`src/rtl/pc_fetch_unit.sv`:
```
// pc_fetch_unit
// Program-counter and fetch-register stage in front of the instruction memory.
// The PC drives the memory byte address directly. The memory returns its word
// combinationally, and this stage registers that word together with its PC.
// The stage handles sequential advance, redirect with wrong-path flush, and
// stall. A misaligned or out-of-range next PC halts the unit with a trap.
//
// Optional feature: define FETCH_PERF_EN to add the saturating performance
// counters fetch_count and flush_count.
//
// Ports:
//   clk, rst         rising-edge clock, asynchronous active-high reset
//   stall            hold PC and fetch register
//   redirect         branch/jump taken; load redirect_target into the PC
//   redirect_target  new PC for a redirect
//   trap_clear       leave HALT and restart from RESET_VECTOR
//   address_out      current PC, instruction memory byte address
//   inst_in          memory word at address_out (combinational)
//   inst_out         registered instruction
//   inst_pc          PC of inst_out
//   inst_valid       inst_out holds a valid, non-flushed instruction
//   trap             fetch fault, unit halted
//   trap_cause       2'b01 misaligned, 2'b10 out of range
//   trap_addr        faulting address
//   fetch_count      (FETCH_PERF_EN) cycles in which inst_valid loads 1
//   flush_count      (FETCH_PERF_EN) accepted redirects
//
// State table:
//   BOOT | one-cycle hold after reset or trap_clear; no fetch
//   RUN  | normal fetch, redirect and stall
//   HALT | fault held until trap_clear

module pc_fetch_unit #(
  parameter logic [63:0] RESET_VECTOR = 64'h0,
  parameter int unsigned MEM_BYTES    = 512
) (
  input  logic        clk,
  input  logic        rst,
  input  logic        stall,
  input  logic        redirect,
  input  logic [63:0] redirect_target,
  input  logic        trap_clear,
  output logic [63:0] address_out,
  input  logic [31:0] inst_in,
  output logic [31:0] inst_out,
  output logic [63:0] inst_pc,
  output logic        inst_valid,
  output logic        trap,
  output logic [1:0]  trap_cause,
  output logic [63:0] trap_addr
`ifdef FETCH_PERF_EN
  ,
  output logic [31:0] fetch_count,
  output logic [15:0] flush_count
`endif
);

  typedef enum logic [1:0] {
    BOOT = 2'd0,
    RUN  = 2'd1,
    HALT = 2'd2
  } state_t;

  localparam logic [63:0] LAST_ADDR = 64'(MEM_BYTES) - 64'd4;

  state_t      state_q, state_d;
  logic [63:0] pc_q, pc_d;
  logic [31:0] inst_out_q, inst_out_d;
  logic [63:0] inst_pc_q, inst_pc_d;
  logic        valid_q, valid_d;
  logic        trap_q, trap_d;
  logic [1:0]  cause_q, cause_d;
  logic [63:0] taddr_q, taddr_d;

  logic [63:0] cand;
  logic [1:0]  cand_fault;
  logic        advance;

  // The next-PC candidate is either the redirect target or PC+4. Misalignment
  // is checked first, so it wins when both faults apply.
  always_comb begin
    cand = redirect ? redirect_target : (pc_q + 64'd4);
    if (cand[1:0] != 2'b00) begin
      cand_fault = 2'b01;
    end else if (cand > LAST_ADDR) begin
      cand_fault = 2'b10;
    end else begin
      cand_fault = 2'b00;
    end
    advance = redirect | ~stall;
  end

  always_comb begin
    state_d    = state_q;
    pc_d       = pc_q;
    inst_out_d = inst_out_q;
    inst_pc_d  = inst_pc_q;
    valid_d    = valid_q;
    trap_d     = trap_q;
    cause_d    = cause_q;
    taddr_d    = taddr_q;

    unique case (state_q)
      BOOT: begin
        valid_d = 1'b0;
        state_d = RUN;
      end

      RUN: begin
        if (advance) begin
          if (redirect) begin
            // Flush the wrong-path word but keep its payload.
            valid_d = 1'b0;
          end else begin
            // Commit the current word even when PC+4 is about to fault.
            inst_out_d = inst_in;
            inst_pc_d  = pc_q;
            valid_d    = 1'b1;
          end

          if (cand_fault != 2'b00) begin
            state_d = HALT;
            trap_d  = 1'b1;
            cause_d = cand_fault;
            taddr_d = cand;
          end else begin
            pc_d = cand;
          end
        end
      end

      HALT: begin
        valid_d = 1'b0;
        if (trap_clear) begin
          pc_d    = RESET_VECTOR;
          trap_d  = 1'b0;
          cause_d = 2'b00;
          state_d = BOOT;
        end
      end

      default: begin
        state_d = BOOT;
        valid_d = 1'b0;
      end
    endcase
  end

  always_ff @(posedge clk or posedge rst) begin
    if (rst) begin
      state_q    <= BOOT;
      pc_q       <= RESET_VECTOR;
      inst_out_q <= 32'd0;
      inst_pc_q  <= 64'd0;
      valid_q    <= 1'b0;
      trap_q     <= 1'b0;
      cause_q    <= 2'b00;
      taddr_q    <= 64'd0;
    end else begin
      state_q    <= state_d;
      pc_q       <= pc_d;
      inst_out_q <= inst_out_d;
      inst_pc_q  <= inst_pc_d;
      valid_q    <= valid_d;
      trap_q     <= trap_d;
      cause_q    <= cause_d;
      taddr_q    <= taddr_d;
    end
  end

  assign address_out = pc_q;
  assign inst_out    = inst_out_q;
  assign inst_pc     = inst_pc_q;
  assign inst_valid  = valid_q;
  assign trap        = trap_q;
  assign trap_cause  = cause_q;
  assign trap_addr   = taddr_q;

`ifdef FETCH_PERF_EN
  logic        fetch_inc;
  logic        flush_inc;
  logic [31:0] fetch_cnt_q;
  logic [15:0] flush_cnt_q;

  // A sequential fetch loads inst_valid=1 even on a PC+4 fault cycle.
  // A redirect counts only when it is accepted, not when it traps.
  assign fetch_inc = (state_q == RUN) && !redirect && !stall;
  assign flush_inc = (state_q == RUN) && redirect && (cand_fault == 2'b00);

  always_ff @(posedge clk or posedge rst) begin
    if (rst) begin
      fetch_cnt_q <= 32'd0;
      flush_cnt_q <= 16'd0;
    end else begin
      if (fetch_inc && (fetch_cnt_q != 32'hFFFF_FFFF)) begin
        fetch_cnt_q <= fetch_cnt_q + 32'd1;
      end
      if (flush_inc && (flush_cnt_q != 16'hFFFF)) begin
        flush_cnt_q <= flush_cnt_q + 16'd1;
      end
    end
  end

  assign fetch_count = fetch_cnt_q;
  assign flush_count = flush_cnt_q;
`endif

endmodule

```
`config.mk`:
```
export PLATFORM = asap7
export DESIGN_NAME = pc_fetch_unit
export DESIGN_NICKNAME = d
export VERILOG_FILES = /design/src/rtl/pc_fetch_unit.sv
export SDC_FILE = /design/constraint.sdc
export NUM_CORES = 1
export LEC_CHECK = 0
export BUFFER_PORTS_ARGS = -buffer_cell BUFx2_ASAP7_75t_R
export CAP_MARGIN = 10
export CELL_PAD_IN_SITES_DETAIL_PLACEMENT = 1
export CELL_PAD_IN_SITES_GLOBAL_PLACEMENT = 1
export CORE_ASPECT_RATIO = 1.4
export CORE_MARGIN = 1.5
export CORE_UTILIZATION = 33
export CORNER = WC
export CTS_BUF_LIST = BUFx8_ASAP7_75t_R
export DETAILED_ROUTE_END_ITERATION = 10
export PLACE_DENSITY = 0.75
export SLEW_MARGIN = 25
export SYNTH_ARGS = -nofsm -noshare
export SYNTH_HDL_FRONTEND = slang
export SYNTH_SLANG_ARGS = --single-unit
```
`constraint.sdc`:
```
# times in ps, capacitances in fF
create_clock -name clk -period 1590 [get_ports clk]
set_input_delay 79.5 -clock clk [delete_from_list [all_inputs] [get_ports clk]]
set_output_delay 79.5 -clock clk [all_outputs]
set_load 1 [all_outputs]
```
; ---- Yosys cells after proc, flatten, opt, wreduce, memory -nomap -nowiden
; Index checks and enable logic that the tools add are counted.
; W data, S select, Z words.
[word_totals]
register_bits = 230
latchBits = 0
mem_bits_rw = 0
rom_bits = 0
input_bits = 101
output_inout_bits = 228
elab_cells = 49
mem_count = 0
[op_classes]
n_addsub = 1
multipliers = 0
n_div = 0
n_lt_le_gt_ge = 1
eq_ne = 6
shift = 0
mux = 21
bitwise_logic = 3
n_reduce_logical = 9
[ops]
columns = cell, count
row1 = $mux W64, 4
row2 = $pmux W64 S2, 1
row3 = $add A64 B3 Y64 const B, 1
row4 = $gt A64 B9 Y1 const B, 1
row5 = $mux W2, 7
row6 = $reduce_and A3 Y1, 3
row7 = $ne A2 B2 Y1 const B, 4
row8 = $reduce_and A4 Y1, 2
row9 = $mux W1, 6
row10 = $pmux W2 S3, 1
row11 = $reduce_bool A2 Y1, 3
row12 = $pmux W2 S2, 1
row13 = $eq A2 B1 Y1 const B, 1
row14 = $eq A2 B2 Y1 const B, 1
row15 = $logic_not A2 Y1, 1
row16 = $not A1 Y1, 2
row17 = $pmux W1 S2, 1
row18 = $or A1 B1 Y1, 1

; ---- Depth between registers and ports, before layout
; Gate-level depths: netlist of the first run.
[depth]
depth_word = 9
depth_mapped = 16
mapped_depth_nobuf = 10

; ---- Worst setup path before layout of the first run
; OpenSTA, ideal clock, no wires.
[synth_path]
path_type = register -> register
from = reg pc_q[15], in the netlist address_out[15]
to = reg pc_q[4], in the netlist address_out[4]
setup_time_ps = 38.5
t_arrival_ps = 780.1
required_time_ps = 1551.5
path_slack_ps = 771.4
stages_incl_launch_ff = 15
n_path_buf = 4
period_less_slack_ps = 818.6
path_cell_list = DFFASRHQNx1 > OR3x1 > BUFx2 > OR4x1 > OR4x1 > BUFx6f > OR3x1 > XNOR2x2 > OA21x2 > AND4x1 > AND5x2 > BUFx6f > BUFx4f > AOI211x1 > AOI21x1
[synth_via]
elab_chain_len = 8
[synth_lines]
columns = item, line_no
row1 = from (decl), 67  ; logic [63:0] pc_q, pc_d;
row2 = from (signal assigned), 161  ; pc_q <= pc_d;
row3 = $add A64 B3 Y64, 82  ; cand = redirect ? redirect_target : (pc_q + 64'd4);
row4 = $mux W64, 82
row5 = $gt A64 B9 Y1, 85  ; end else if (cand > LAST_ADDR) begin
row6 = $mux W2, 85
row7 = $mux W2, 83  ; if (cand[1:0] != 2'b00) begin
row8 = $reduce_bool A2 Y1, 121  ; if (cand_fault != 2'b00) begin
row9 = $ne A2 B2 Y1 (no source line), -
row10 = $reduce_and A4 Y1 (no source line), -
; No other way between the ends.
; A chain may end at the register's enable or synchronous reset.

; ---- Final worst setup path of the first run
[layout_path]
from = reg pc_q[2], in the netlist address_out[2]
to = reg pc_q[48], in the netlist address_out[48]
[layout_via]
elab_chain_len = 8
word_cells_on_any_way = 11
cone_classes = add/sub (1) / order compare (1) / eq/ne (1) / mux (6) / reduce/logical (2)
[layout_lines]
columns = item, line_no
row1 = $add A64 B3 Y64 *, 82
row2 = $mux W64 *, 82
row3 = $gt A64 B9 Y1, 85
row4 = $mux W2, 85
row5 = $mux W2, 83
row6 = $reduce_bool A2 Y1, 121
row7 = $ne A2 B2 Y1 (no source line), -
row8 = $reduce_and A4 Y1 (no source line), -
; Mark *: on every way between the ends. The rest lies on a longest branch, timed or not. The select of a mux whose other input is x is not followed.

==> flow_summary.yaml, run 1 <==
sta:
  final_period_minus_worst_setup_slack_ps: 1220
  worst_slew_margin_rel: 0.2609
  setup_viol: 0
  grt_setup_unrepaired: "false"
  final_hold_viol_count: 0
  timing.final.max_slew_violations: 0
  post_route_fraction_of_the_period_consumed_by_the_critical_path: 0.7674
  timing_worst_slew_pin_value_ps: 236.5
  fmax_mhz: 819.6
  tns_ps: 0
  finalClockSkew_ps: 8.676
layout:
  count_of_filler_cells_inserted_in_the_layout: 3567
  layout.cell_area.non_filler_um2: 232.0
  antenna_cells_inserted: 0
  layout-area-overhead-vs-synth_pct: 25.87
  mostFrequentLayoutCell: "BUFx2_ASAP7_75t_R"
  multi_input_area_um2: 78.28
  layout.cells.most_common_list: "BUFx2_ASAP7_75t_R (388), INVx1_ASAP7_75t_R (250), DFFASRHQNx1_ASAP7_75t_R (230), TIEHIx1_ASAP7_75t_R (230), OA21x2_ASAP7_75t_R (201)"
  finalNonFillerCells: 2133
  drive_gt1_frac: 0.3799
  nNetsFinal: 2008
  layout.area.seq_um2: 87.19
critical_path:
  crit_path_end_kind: "flip-flop"
  timing.critical_path.cells: "OR5x1 -> OR3x1 -> OR3x1 -> AND2x2 -> AOI22x1 -> AND5x1 -> AND3x1 -> AND5x2 -> AO21x2 -> BUFx6f -> NOR2x1"
  critical_path_class: "reg2reg"
  crit_path_max_fanout: 39
  cp_top_family: "simple AND/OR/NAND/NOR gates"
  timing.critical_path.slowest_stage_cell: "OR5x1_ASAP7_75t_R"
  critical_path.startpoint_type: "flip-flop"
  critical_path.max_stage_delay_ps: 145
  critical_path.n_buffers_inverters: 1
  most_frequent_cp_cell: "OR3x1_ASAP7_75t_R"
  worst-endpoint-arrival_ps: 1328
  timing.critical_path.required_ps: 1698
routing:
  drtPass1Iterations: 4
  routed_wl_um: 5604
  post_drt_wl_per_cell_um: 2.627
  drt_iter0_markers: 242
  remaining_drc_errors: 0
  dr_total_vias: 14416
  detail_route.vias_per_cell: 6.759
  drt.antenna.violating_nets: 0
global_routing:
  grt_max_degree: 75
  gr-usage-all-layers: 0.09158
  wire_length_of_the_first_global_routing_pass_um: 8276
  global_route.overflow_total: 0
  first_global_vias: 13697
power:
  p_leak_nw: 2226
  power_per_cell_area_nw_per_um2: 2748
  final_total_pwr_mw: 0.6374
  power.ir.vdd_worst_mv: 0.9535
floorplanning:
  placeableCoreArea_um2: 554.1
  core_rows: 103
  initial_core_util: 0.3326
  design.die.area_um2: 711.2
  die_h_um: 30.96
  die-width_um: 22.97
  pin_count: 329
synth:
  synth_seq_cells: 230
  yosysWarnings: 1
  synth.avg_cell_area_um2: 0.1391
  yosys.cell_types.count: 34
  sequential_share_of_the_synthesized_area: 0.4731
  synth.area.top_cells: "DFFASRHQNx1_ASAP7_75t_R (47%), OA21x2_ASAP7_75t_R (11%), NAND2x1_ASAP7_75t_R (6.2%), INVx1_ASAP7_75t_R (5.8%), NOR2x1_ASAP7_75t_R (3.8%)"
  yosys.area.top_type_share: 0.4731
  synth.cell_area_um2: 184.3
  synthDominantAreaCellType: "DFFASRHQNx1_ASAP7_75t_R"
  post_synth_inst_count: 1325
clock_tree:
  clock-root-buffer: "BUFx8_ASAP7_75t_R"
  worstSkewPairLatency_ps: 124
  numCtsBuffers: 29
  cts.sinks: 230
  cts_buffer_depth: 3
  clock_pin_slew_worst_setup_and_hold_paths_ps: 23
  cts_tree: "built"
  postcts_resize_cnt: 0
  cts.htree.levels: 1
place:
  numPortBuffers: 328
  hpwlAfterDp_um: 4294
  place_area_um2: 217.6
  dpl.cell_count: 2013
  gp_congestion: 0.5829
worst_hold_path:
  hold_path_class: "in2reg"
status:
  run_status: "finished clean"
flow_run:
  maximum_capacitance_violations: 0
repair_timing:
item                      in CTS  in global routing
setup buffers                  0                  0
hold buffers                  55                  2
hold endpoints to repair      54                 10
sequential cells by signal, indices dropped and copies added (netlist names):
name / cells
inst_out: 32
inst_pc: 64
trap: 1
address_out: 64
state_q: 2
trap_addr: 64
trap_cause: 2
inst_valid: 1
cell usage after synthesis:
| library cell | number |
|---|---|
| AO32x1_ASAP7_75t_R | 4 |
| OR5x1_ASAP7_75t_R | 10 |
| OR3x1_ASAP7_75t_R | 46 |
| AOI211x1_ASAP7_75t_R | 4 |
| DFFASRHQNx1_ASAP7_75t_R | 230 |
| OR4x1_ASAP7_75t_R | 43 |
| TIEHIx1_ASAP7_75t_R | 1 |
| BUFx3_ASAP7_75t_R | 7 |
| AO22x1_ASAP7_75t_R | 6 |
| AND2x2_ASAP7_75t_R | 20 |
| BUFx6f_ASAP7_75t_R | 18 |
| BUFx4f_ASAP7_75t_R | 1 |
| AND5x2_ASAP7_75t_R | 1 |
| XNOR2x2_ASAP7_75t_R | 15 |
| AND4x1_ASAP7_75t_R | 10 |
| AO221x1_ASAP7_75t_R | 4 |
| AOI21x1_ASAP7_75t_R | 59 |
| INVx1_ASAP7_75t_R | 244 |
| AO31x2_ASAP7_75t_R | 3 |
| OA21x2_ASAP7_75t_R | 201 |
| OR2x2_ASAP7_75t_R | 20 |
| OAI22x1_ASAP7_75t_R | 1 |
| AO21x1_ASAP7_75t_R | 19 |
| BUFx12f_ASAP7_75t_R | 1 |
| NOR3x1_ASAP7_75t_R | 5 |
| AOI22x1_ASAP7_75t_R | 15 |
| OA211x2_ASAP7_75t_R | 11 |
| OA31x2_ASAP7_75t_R | 3 |
| BUFx2_ASAP7_75t_R | 62 |
| AND5x1_ASAP7_75t_R | 4 |
| OAI21x1_ASAP7_75t_R | 39 |
| AND3x1_ASAP7_75t_R | 9 |
| NAND2x1_ASAP7_75t_R | 130 |
| NOR2x1_ASAP7_75t_R | 79 |
area by class of cell:
class,count,share of cell area
tie cells,230,0.04337
flip-flops and latches,230,0.3759
multi-input cells,761,0.3375
repair buffers,411,0.1405
well taps,206,0.02590
clock inverters,15,0.003457
clock buffers,36,0.02715
inverters,244,0.04632
worst register-to-register path: cells and delay by family, from the launching register on:
kind,cells,stage delay (ps)
compound gates,2,177
simple gates,8,800
buf+inv,1,99
flops,1,129
final timing paths:
check / from / end / slack, ps / cells after the start
max: address_out[2]$_DFFE_PP0P_ / address_out[48]$_DFFE_PP0P_ / 370 / 11
min: redirect_target[12] / trap_addr[12]$_DFFE_PP0P_ / 12 / 4
max reg2reg: address_out[2]$_DFFE_PP0P_ / address_out[48]$_DFFE_PP0P_ / 370 / 11
min reg2reg: trap_addr[55]$_DFFE_PP0P_ / trap_addr[55]$_DFFE_PP0P_ / 83 / 1
max in group asynchronous: rst / trap_addr[3]$_DFFE_PP0P_ / 1247 / 9
min in group asynchronous: rst / inst_out[19]$_DFFE_PP0P_ / 25 / 4
per-layer routing:
layer / global-route usage / wire [um] / vias up
M1: - / - / 5232
M2: 0.1854 / 1920 / 8109
M3: 0.2019 / 2898 / 847
M4: 0.03115 / 536 / 228
M5: 0.02550 / 249 / 0
M6: 0 / 0 / 0
M7: 0 / 0 / -
power breakdown:
| part | internal [mW] | leakage (nW) | switching, mW |
|---|---|---|---|
| Combinational | 0.148 | 1550 | 0.128 |
| Sequential | 0.206 | 549 | 0.0436 |
| Clock | 0.0613 | 128 | 0.0491 |
| Total | 0.415 | 2230 | 0.220 |
logic make-up after synthesis:
kind of cell / share of synthesized area
compound gates: 0.2231
xor+xnor: 0.01305
buf+inv: 0.1021
flops: 0.4731
other cells: 0.0002373
simple gates: 0.1884
through the flow:
| step | hold slack [ps] | setup slack [ps] | utilization |
|---|---|---|---|
| finish | 12.38 | 369.9 | 0.4186 |
| global route | 2.411 | 339.6 | 0.4186 |
| CTS | 5.190 | 393.1 | 0.4127 |
| detailed placement | 83.94 | 402.2 | 0.3927 |
| global placement | 83.07 | 412.1 | 0.3927 |
| floorplan | 71.64 | 395.7 | - |
Note: power is estimated with default switching activity, not from simulation.
==> run 2: changes to the inputs <==
--- a/config.mk
+++ b/config.mk
@@ -5,6 +5,7 @@
 export SDC_FILE = /design/constraint.sdc
 export NUM_CORES = 1
 export LEC_CHECK = 0
+export ABC_AREA = 1
 export BUFFER_PORTS_ARGS = -buffer_cell BUFx2_ASAP7_75t_R
 export CAP_MARGIN = 10
 export CELL_PAD_IN_SITES_DETAIL_PLACEMENT = 1
@@ -15,7 +16,7 @@
 export CORNER = WC
 export CTS_BUF_LIST = BUFx8_ASAP7_75t_R
 export DETAILED_ROUTE_END_ITERATION = 10
-export PLACE_DENSITY = 0.75
+export PLACE_DENSITY = 0.77
 export SLEW_MARGIN = 25
 export SYNTH_ARGS = -nofsm -noshare
 export SYNTH_HDL_FRONTEND = slang
==> constraint.sdc (replaced) <==
# times in ps, capacitances in fF
create_clock -name clk -period 1043 [get_ports clk]
set_input_delay 52.15 -clock clk [delete_from_list [all_inputs] [get_ports clk]]
set_output_delay 52.15 -clock clk [all_outputs]
set_load 1 [all_outputs]
==> flow_summary.yaml, run 2 <==
status:
  run_status: "finished clean"
layout:
  layout.cells.most_common_list: "BUFx2_ASAP7_75t_R (419), NOR2x1_ASAP7_75t_R (357), INVx1_ASAP7_75t_R (329), NAND2x1_ASAP7_75t_R (250)"
  layout-area-overhead-vs-synth_pct: 25.20
  drive_gt1_frac: 0.2458
  count_of_filler_cells_inserted_in_the_layout: 4129
  nNetsFinal: 2385
  mostFrequentLayoutCell: "BUFx2_ASAP7_75t_R"
  layout.cell_area.non_filler_um2: 259.3
  antenna_cells_inserted: 0
power:
  power_per_cell_area_nw_per_um2: 3478
  p_leak_nw: 2575
  pwr-share-comb: 0.415
  p_seq_frac: 0.386
  p_sw_mw: 0.3454
  power.share.clock: 0.199
  power.internal_mw: 0.5540
  power.ir.vdd_worst_mv: 1.402
  switching_share_of_power: 0.3830
global_routing:
  gr-usage-all-layers: 0.09348
  first_global_vias: 15586
  grt_max_degree: 80
  global_route.overflow_total: 0
  wire_length_of_the_first_global_routing_pass_um: 9271
floorplanning:
  pin_count: 329
  core_rows: 109
  die_h_um: 32.64
  die-width_um: 24.17
  design.die.area_um2: 789.1
  placeableCoreArea_um2: 621.4
  initial_core_util: 0.3333
place:
  place_area_um2: 243.8
  hpwlAfterDp_um: 5011
  numPortBuffers: 328
  gp_congestion: 0.5885
sta:
  post_route_fraction_of_the_period_consumed_by_the_critical_path: 0.8725
  grt_setup_unrepaired: "false"
  worst_slew_margin_rel: 0.3044
  hold-worst-slack_ps: 5.831
  final_period_minus_worst_setup_slack_ps: 910.1
  final_hold_viol_count: 0
  timing_worst_slew_pin_value_ps: 222.6
  tns_ps: 0
  setup_viol: 0
  finalClockSkew_ps: 9.633
  timing.final.max_slew_violations: 0
  fmax_mhz: 1099
synth:
  synth_seq_cells: 230
  synth.area.top_cells: "DFFASRHQNx1_ASAP7_75t_R (42%), NOR2x1_ASAP7_75t_R (15%), NAND2x1_ASAP7_75t_R (11%), OAI21x1_ASAP7_75t_R (7.4%), INVx1_ASAP7_75t_R (6.7%)"
  synth.avg_cell_area_um2: 0.1255
  post-synth-top-count-cell: "NOR2x1_ASAP7_75t_R"
  synth.cell_area_um2: 207.1
  synthTopCellsByCount: "NOR2x1_ASAP7_75t_R (357), INVx1_ASAP7_75t_R (319), NAND2x1_ASAP7_75t_R (250), DFFASRHQNx1_ASAP7_75t_R (230), OAI21x1_ASAP7_75t_R (131)"
  yosys.area.top_type_share: 0.4209
  yosys.cell_types.count: 28
  synthDominantAreaCellType: "DFFASRHQNx1_ASAP7_75t_R"
  ys_dominant_reg_cell: "DFFASRHQNx1_ASAP7_75t_R"
  sequential_share_of_the_synthesized_area: 0.4209
  ys_async_sr_fraction: 1.000
  yosysWarnings: 1
  post_synth_inst_count: 1650
routing:
  m4RoutedLength_um: 577
  m2Wirelength_um: 2101
  detail_route.vias_per_cell: 6.261
  routed-wl-m3_um: 3305
  post_drt_wl_per_cell_um: 2.476
  drt_iter0_markers: 261
  dr_total_vias: 15808
  drtPass1Iterations: 4
  remaining_drc_errors: 0
  drt.antenna.violating_nets: 0
  routed_wl_um: 6252
clock_tree:
  cts_buffer_depth: 3
  worstSkewPairLatency_ps: 125
  cts.htree.levels: 1
  clock_pin_slew_worst_setup_and_hold_paths_ps: 22
  clock-root-buffer: "BUFx8_ASAP7_75t_R"
  numCtsBuffers: 30
  cts_tree: "built"
  cts.sinks: 230
critical_path:
  timing.critical_path.required_ps: 1127
  critical_path_class: "reg2reg"
  crit_path_end_kind: "flip-flop"
  worst-endpoint-arrival_ps: 994
  crit_path_max_fanout: 59
  critical_path.startpoint_type: "flip-flop"
worst_hold_path:
  hold_path_class: "in2reg"
flow_run:
  maximum_capacitance_violations: 0
[run 2: cell types whose count changed after synthesis, sizes merged, moves of 15 or more]
cell,change
NOR2,+285
OR3,-46
OA21,-200
OAI21,+92
BUF,-25
OR4,-43
XNOR2,-15
AND2,+32
NAND2,+127
INV,+76
AO21,+81
NAND3,+17
[run 2: layer usage]
layer,share of wire,up-vias,global-route usage
M7,0,-,0
M6,0,0,0
M5,0.043,2,0.02600
M4,0.092,215,0.02960
M3,0.53,813,0.2100
M2,0.34,8798,0.1860
M1,-,5980,-
[run 2: final timing paths]
check	startpoint	cells after the start	slack [ps]	to
setup / recovery	address_out[17]$_DFFE_PP0P_	19	133	trap_addr[55]$_DFFE_PP0P_
hold reg to reg	trap_addr[45]$_DFFE_PP0P_	1	83	trap_addr[45]$_DFFE_PP0P_
min in group asynchronous	rst	4	14	trap_addr[52]$_DFFE_PP0P_
hold / removal	redirect_target[7]	5	6	trap_addr[7]$_DFFE_PP0P_
setup reg to reg	address_out[17]$_DFFE_PP0P_	19	133	trap_addr[55]$_DFFE_PP0P_
max in group asynchronous	rst	7	797	inst_out[28]$_DFFE_PP0P_
[run 2: logic make-up after synthesis]
kind of cell,Yosys count,synth area share
flops,230,0.4209
xor+xnor,3,0.002323
simple gates,726,0.3218
compound gates,306,0.1593
buf+inv,384,0.09545
other cells,1,0.0002112
[run 2: worst max-delay path, stage by stage, from the launching register on]
cell and delay [ps]:
DFFASRHQNx1_ASAP7_75t_R 125, NOR2x1_ASAP7_75t_R 56, NAND2x2_ASAP7_75t_R 41, NOR2x1_ASAP7_75t_R 44
NAND2x1_ASAP7_75t_R 61, NOR2x2_ASAP7_75t_R 41, NAND2x1_ASAP7_75t_R 36, INVx1_ASAP7_75t_R 21
OAI21x1_ASAP7_75t_R 26, NAND2x1_ASAP7_75t_R 24, NAND2x1_ASAP7_75t_R 25, NOR2x1_ASAP7_75t_R 33
INVx1_ASAP7_75t_R 23, NOR2x1_ASAP7_75t_R 21, NAND2x1_ASAP7_75t_R 21, NOR3x1_ASAP7_75t_R 37
NOR2x2_ASAP7_75t_R 49, BUFx6f_ASAP7_75t_R 88, NAND2x1_ASAP7_75t_R 39, OAI21x1_ASAP7_75t_R 19
[run 2: power groups by stage]
stage	Sequential, mW	Combinational (mW)	Clock (mW)
after CTS	0.349	0.377	0.182
after global placement	0.350	0.366	0
after floorplan	0.337	0.259	0
after global routing	0.354	0.400	0.190
after detailed placement	0.352	0.371	0
final	0.348	0.374	0.180
[run 2: repair_timing]
action	in CTS	in global routing
setup buffers	0	0
endpoints found under the hold margin	102	0
gates resized for setup	0	0
hold buffers	85	0
[run 2: metrics by stage]
stage | setup slack (ps) | util | cells | total power [mW]
floorplan | 313.8 | - | 1879 | 0.5961
global placement | 155.8 | 0.3923 | 2380 | 0.7156
detailed placement | 146.3 | 0.3923 | 2380 | 0.7231
CTS | 140.7 | 0.4147 | 2520 | 0.9082
global route | 90.79 | 0.4173 | 2525 | 0.9445
finish | 132.9 | 0.4173 | 2525 | 0.9020
[run 2: final cells by class]
class,instances,area (um^2),share of cell area
Tie cell,230,10.06,0.03879
Sequential cell,230,87.19,0.3362
Multi-Input combinational cell,1035,100.1,0.3861
Timing Repair Buffer,437,33.75,0.1302
Tap cell,218,6.357,0.02451
Clock inverter,15,0.7144,0.002755
Clock buffer,40,6.998,0.02699
Inverter,320,14.13,0.05448
==> run 3: changes to the inputs <==
--- a/config.mk
+++ b/config.mk
@@ -16,7 +16,7 @@
 export CORNER = WC
 export CTS_BUF_LIST = BUFx8_ASAP7_75t_R
 export DETAILED_ROUTE_END_ITERATION = 10
-export PLACE_DENSITY = 0.77
+export PLACE_DENSITY_LB_ADDON = 0.1
 export SLEW_MARGIN = 25
 export SYNTH_ARGS = -nofsm -noshare
 export SYNTH_HDL_FRONTEND = slang
==> flow_summary.yaml, run 3 (synthesis gave the netlist of run 2 again) <==
critical_path:
  timing.critical_path.slowest_stage_cell: "DFFASRHQNx1_ASAP7_75t_R"
  critical_path.max_stage_delay_ps: 131
  critical_path.startpoint_type: "flip-flop"
  critical_path.n_buffers_inverters: 3
  timing.critical_path.cells: "NOR2x1 -> NAND2x2 -> NOR2x1 -> NAND2x1 -> NOR2x2 -> NAND2x1 -> INVx1 -> OAI21x1 -> NAND2x1 -> NAND2x1 -> NOR2x1 -> INVx1 -> NOR2x1 -> NAND2x1 -> NOR3x1 -> NOR2x2 -> BUFx6f -> NAND2x1 -> OAI21x1"
  most_frequent_cp_cell: "NAND2x1_ASAP7_75t_R"
  crit_path_end_kind: "flip-flop"
  critical_path_class: "reg2reg"
  worst-endpoint-arrival_ps: 994
  crit_path_max_fanout: 59
  cp_num_cells: 19
  timing.critical_path.required_ps: 1131
  cp_top_family: "simple AND/OR/NAND/NOR gates"
  reg2reg_depth: 19
clock_tree:
  cts.htree.levels: 1
  cts_setup_buffers: 0
  cts_tree: "built"
  worstSkewPairLatency_ps: 127
  clock_pin_slew_worst_setup_and_hold_paths_ps: 24
  cts_buffer_depth: 3
  clock-root-buffer: "BUFx8_ASAP7_75t_R"
  cts.sinks: 230
  numCtsBuffers: 29
flow_run:
  maximum_capacitance_violations: 0
layout:
  nNetsFinal: 2386
  drive_gt1_frac: 0.2469
  layout.cell_area.non_filler_um2: 258.4
  layout-area-overhead-vs-synth_pct: 24.76
  mostFrequentLayoutCell: "BUFx2_ASAP7_75t_R"
  antenna_cells_inserted: 0
  layout.cells.most_common_list: "BUFx2_ASAP7_75t_R (425), NOR2x1_ASAP7_75t_R (357), INVx1_ASAP7_75t_R (325), NAND2x1_ASAP7_75t_R (250)"
  finalNonFillerCells: 2523
routing:
  remaining_drc_errors: 0
  drtPass1Iterations: 4
  drt.antenna.violating_nets: 0
  detail_route.vias_per_cell: 6.158
  dr_total_vias: 15537
  routed_wl_um: 6253
  drt_iter0_markers: 281
  post_drt_wl_per_cell_um: 2.478
sta:
  tns_ps: 0
  grt_setup_unrepaired: "false"
  timing_worst_slew_pin_value_ps: 218.3
  final_hold_viol_count: 0
  timing.final.max_slew_violations: 0
  final_period_minus_worst_setup_slack_ps: 905.6
  fmax_mhz: 1104
  post_route_fraction_of_the_period_consumed_by_the_critical_path: 0.8683
  finalClockSkew_ps: 11.08
  worst_slew_margin_rel: 0.3179
  setup_viol: 0
worst_hold_path:
  hold_depth: 5
  hold_path_class: "in2reg"
global_routing:
  global_route.overflow_total: 0
  wire_length_of_the_first_global_routing_pass_um: 9173
  m3_grt_util: 0.2081
  first_global_vias: 15045
  grt_use_m4: 0.02644
  m2_usage: 0.1946
  grt_max_degree: 74
  gr-usage-all-layers: 0.09300
  top_usage_layer: "M3"
power:
  p_leak_nw: 2565
  power_per_cell_area_nw_per_um2: 3464
  power.ir.vdd_worst_mv: 1.339
floorplanning:
  die_h_um: 32.64
  pin_count: 329
  placeableCoreArea_um2: 621.4
  die-width_um: 24.17
  core_rows: 109
  design.die.area_um2: 789.1
  initial_core_util: 0.3333
place:
  numPortBuffers: 328
  place_area_um2: 243.5
  gp_congestion: 0.5750
  hpwlAfterDp_um: 5014
  dpl.cell_count: 2379
status:
  run_status: "finished clean"
-- run 3: cell count changes in the layout (fill, tap and decap cells not counted), sizes merged --
cell and change:
INV -2
-- run 3: per-stage QoR --
step             util  hold slack, ps  total power [mW]  setup WS, ps
6_report       0.4159           6.043            0.8953         137.4
4_1_cts        0.4142           1.010            0.9037         139.0
3_5_place_dp   0.3919           82.78            0.7216         146.0
3_3_place_gp   0.3919           82.31            0.7180         151.2
2_1_floorplan       -           62.75            0.5961         313.8
5_1_grt        0.4159          0.1683            0.9401         93.38
-- run 3: timing repair --
action,CTS,global route
resized for setup,0,0
hold endpoints to repair,124,1
hold buffers,89,1
setup endpoints to repair,0,0
-- run 3: final timing paths --
kind,start,end,slack [ps]
min,redirect_target[12],trap_addr[12]$_DFFE_PP0P_,6
min reg2reg,trap_addr[54]$_DFFE_PP0P_,trap_addr[54]$_DFFE_PP0P_,82
max,address_out[15]$_DFFE_PP0P_,trap_addr[49]$_DFFE_PP0P_,137
max in group asynchronous,rst,address_out[41]$_DFFE_PP0P_,782
min in group asynchronous,rst,trap_addr[62]$_DFFE_PP0P_,19
max reg2reg,address_out[15]$_DFFE_PP0P_,trap_addr[49]$_DFFE_PP0P_,137
-- run 3: area by class of cell --
class / count / area (um^2)
clock buffer: 38 / 6.648
clock inverter: 13 / 0.7436
fill: 4203 / 363.0
inverter: 320 / 14.13
multi-input combinational: 1035 / 100.1
sequential: 230 / 87.19
tap: 218 / 6.357
tie: 230 / 10.06
timing repair buffer: 439 / 33.17
-- run 3: worst reg2reg max path, delay by kind of cell (launching register included) --
kind	cells	stage delay (ps)
buffers and inverters	3	130
DFF	1	131
and+or+nand+nor	14	562
AOI/OAI and AO/OA	2	46
-- run 3: report_power, final --
part | total [mW] | internal, mW | switching (mW) | leakage [nW]
sequential | 0.347 | 0.280 | 0.0661 | 473
combinational | 0.374 | 0.172 | 0.200 | 1960
clock | 0.175 | 0.0985 | 0.0764 | 134
-- run 3: metal layers --
layer | up-vias | wire length (um)
M3 | 628 | 3294
M5 | 0 | 206
M7 | - | 0
M1 | 5980 | -
M2 | 8721 | 2296
M6 | 0 | 0
M4 | 208 | 456
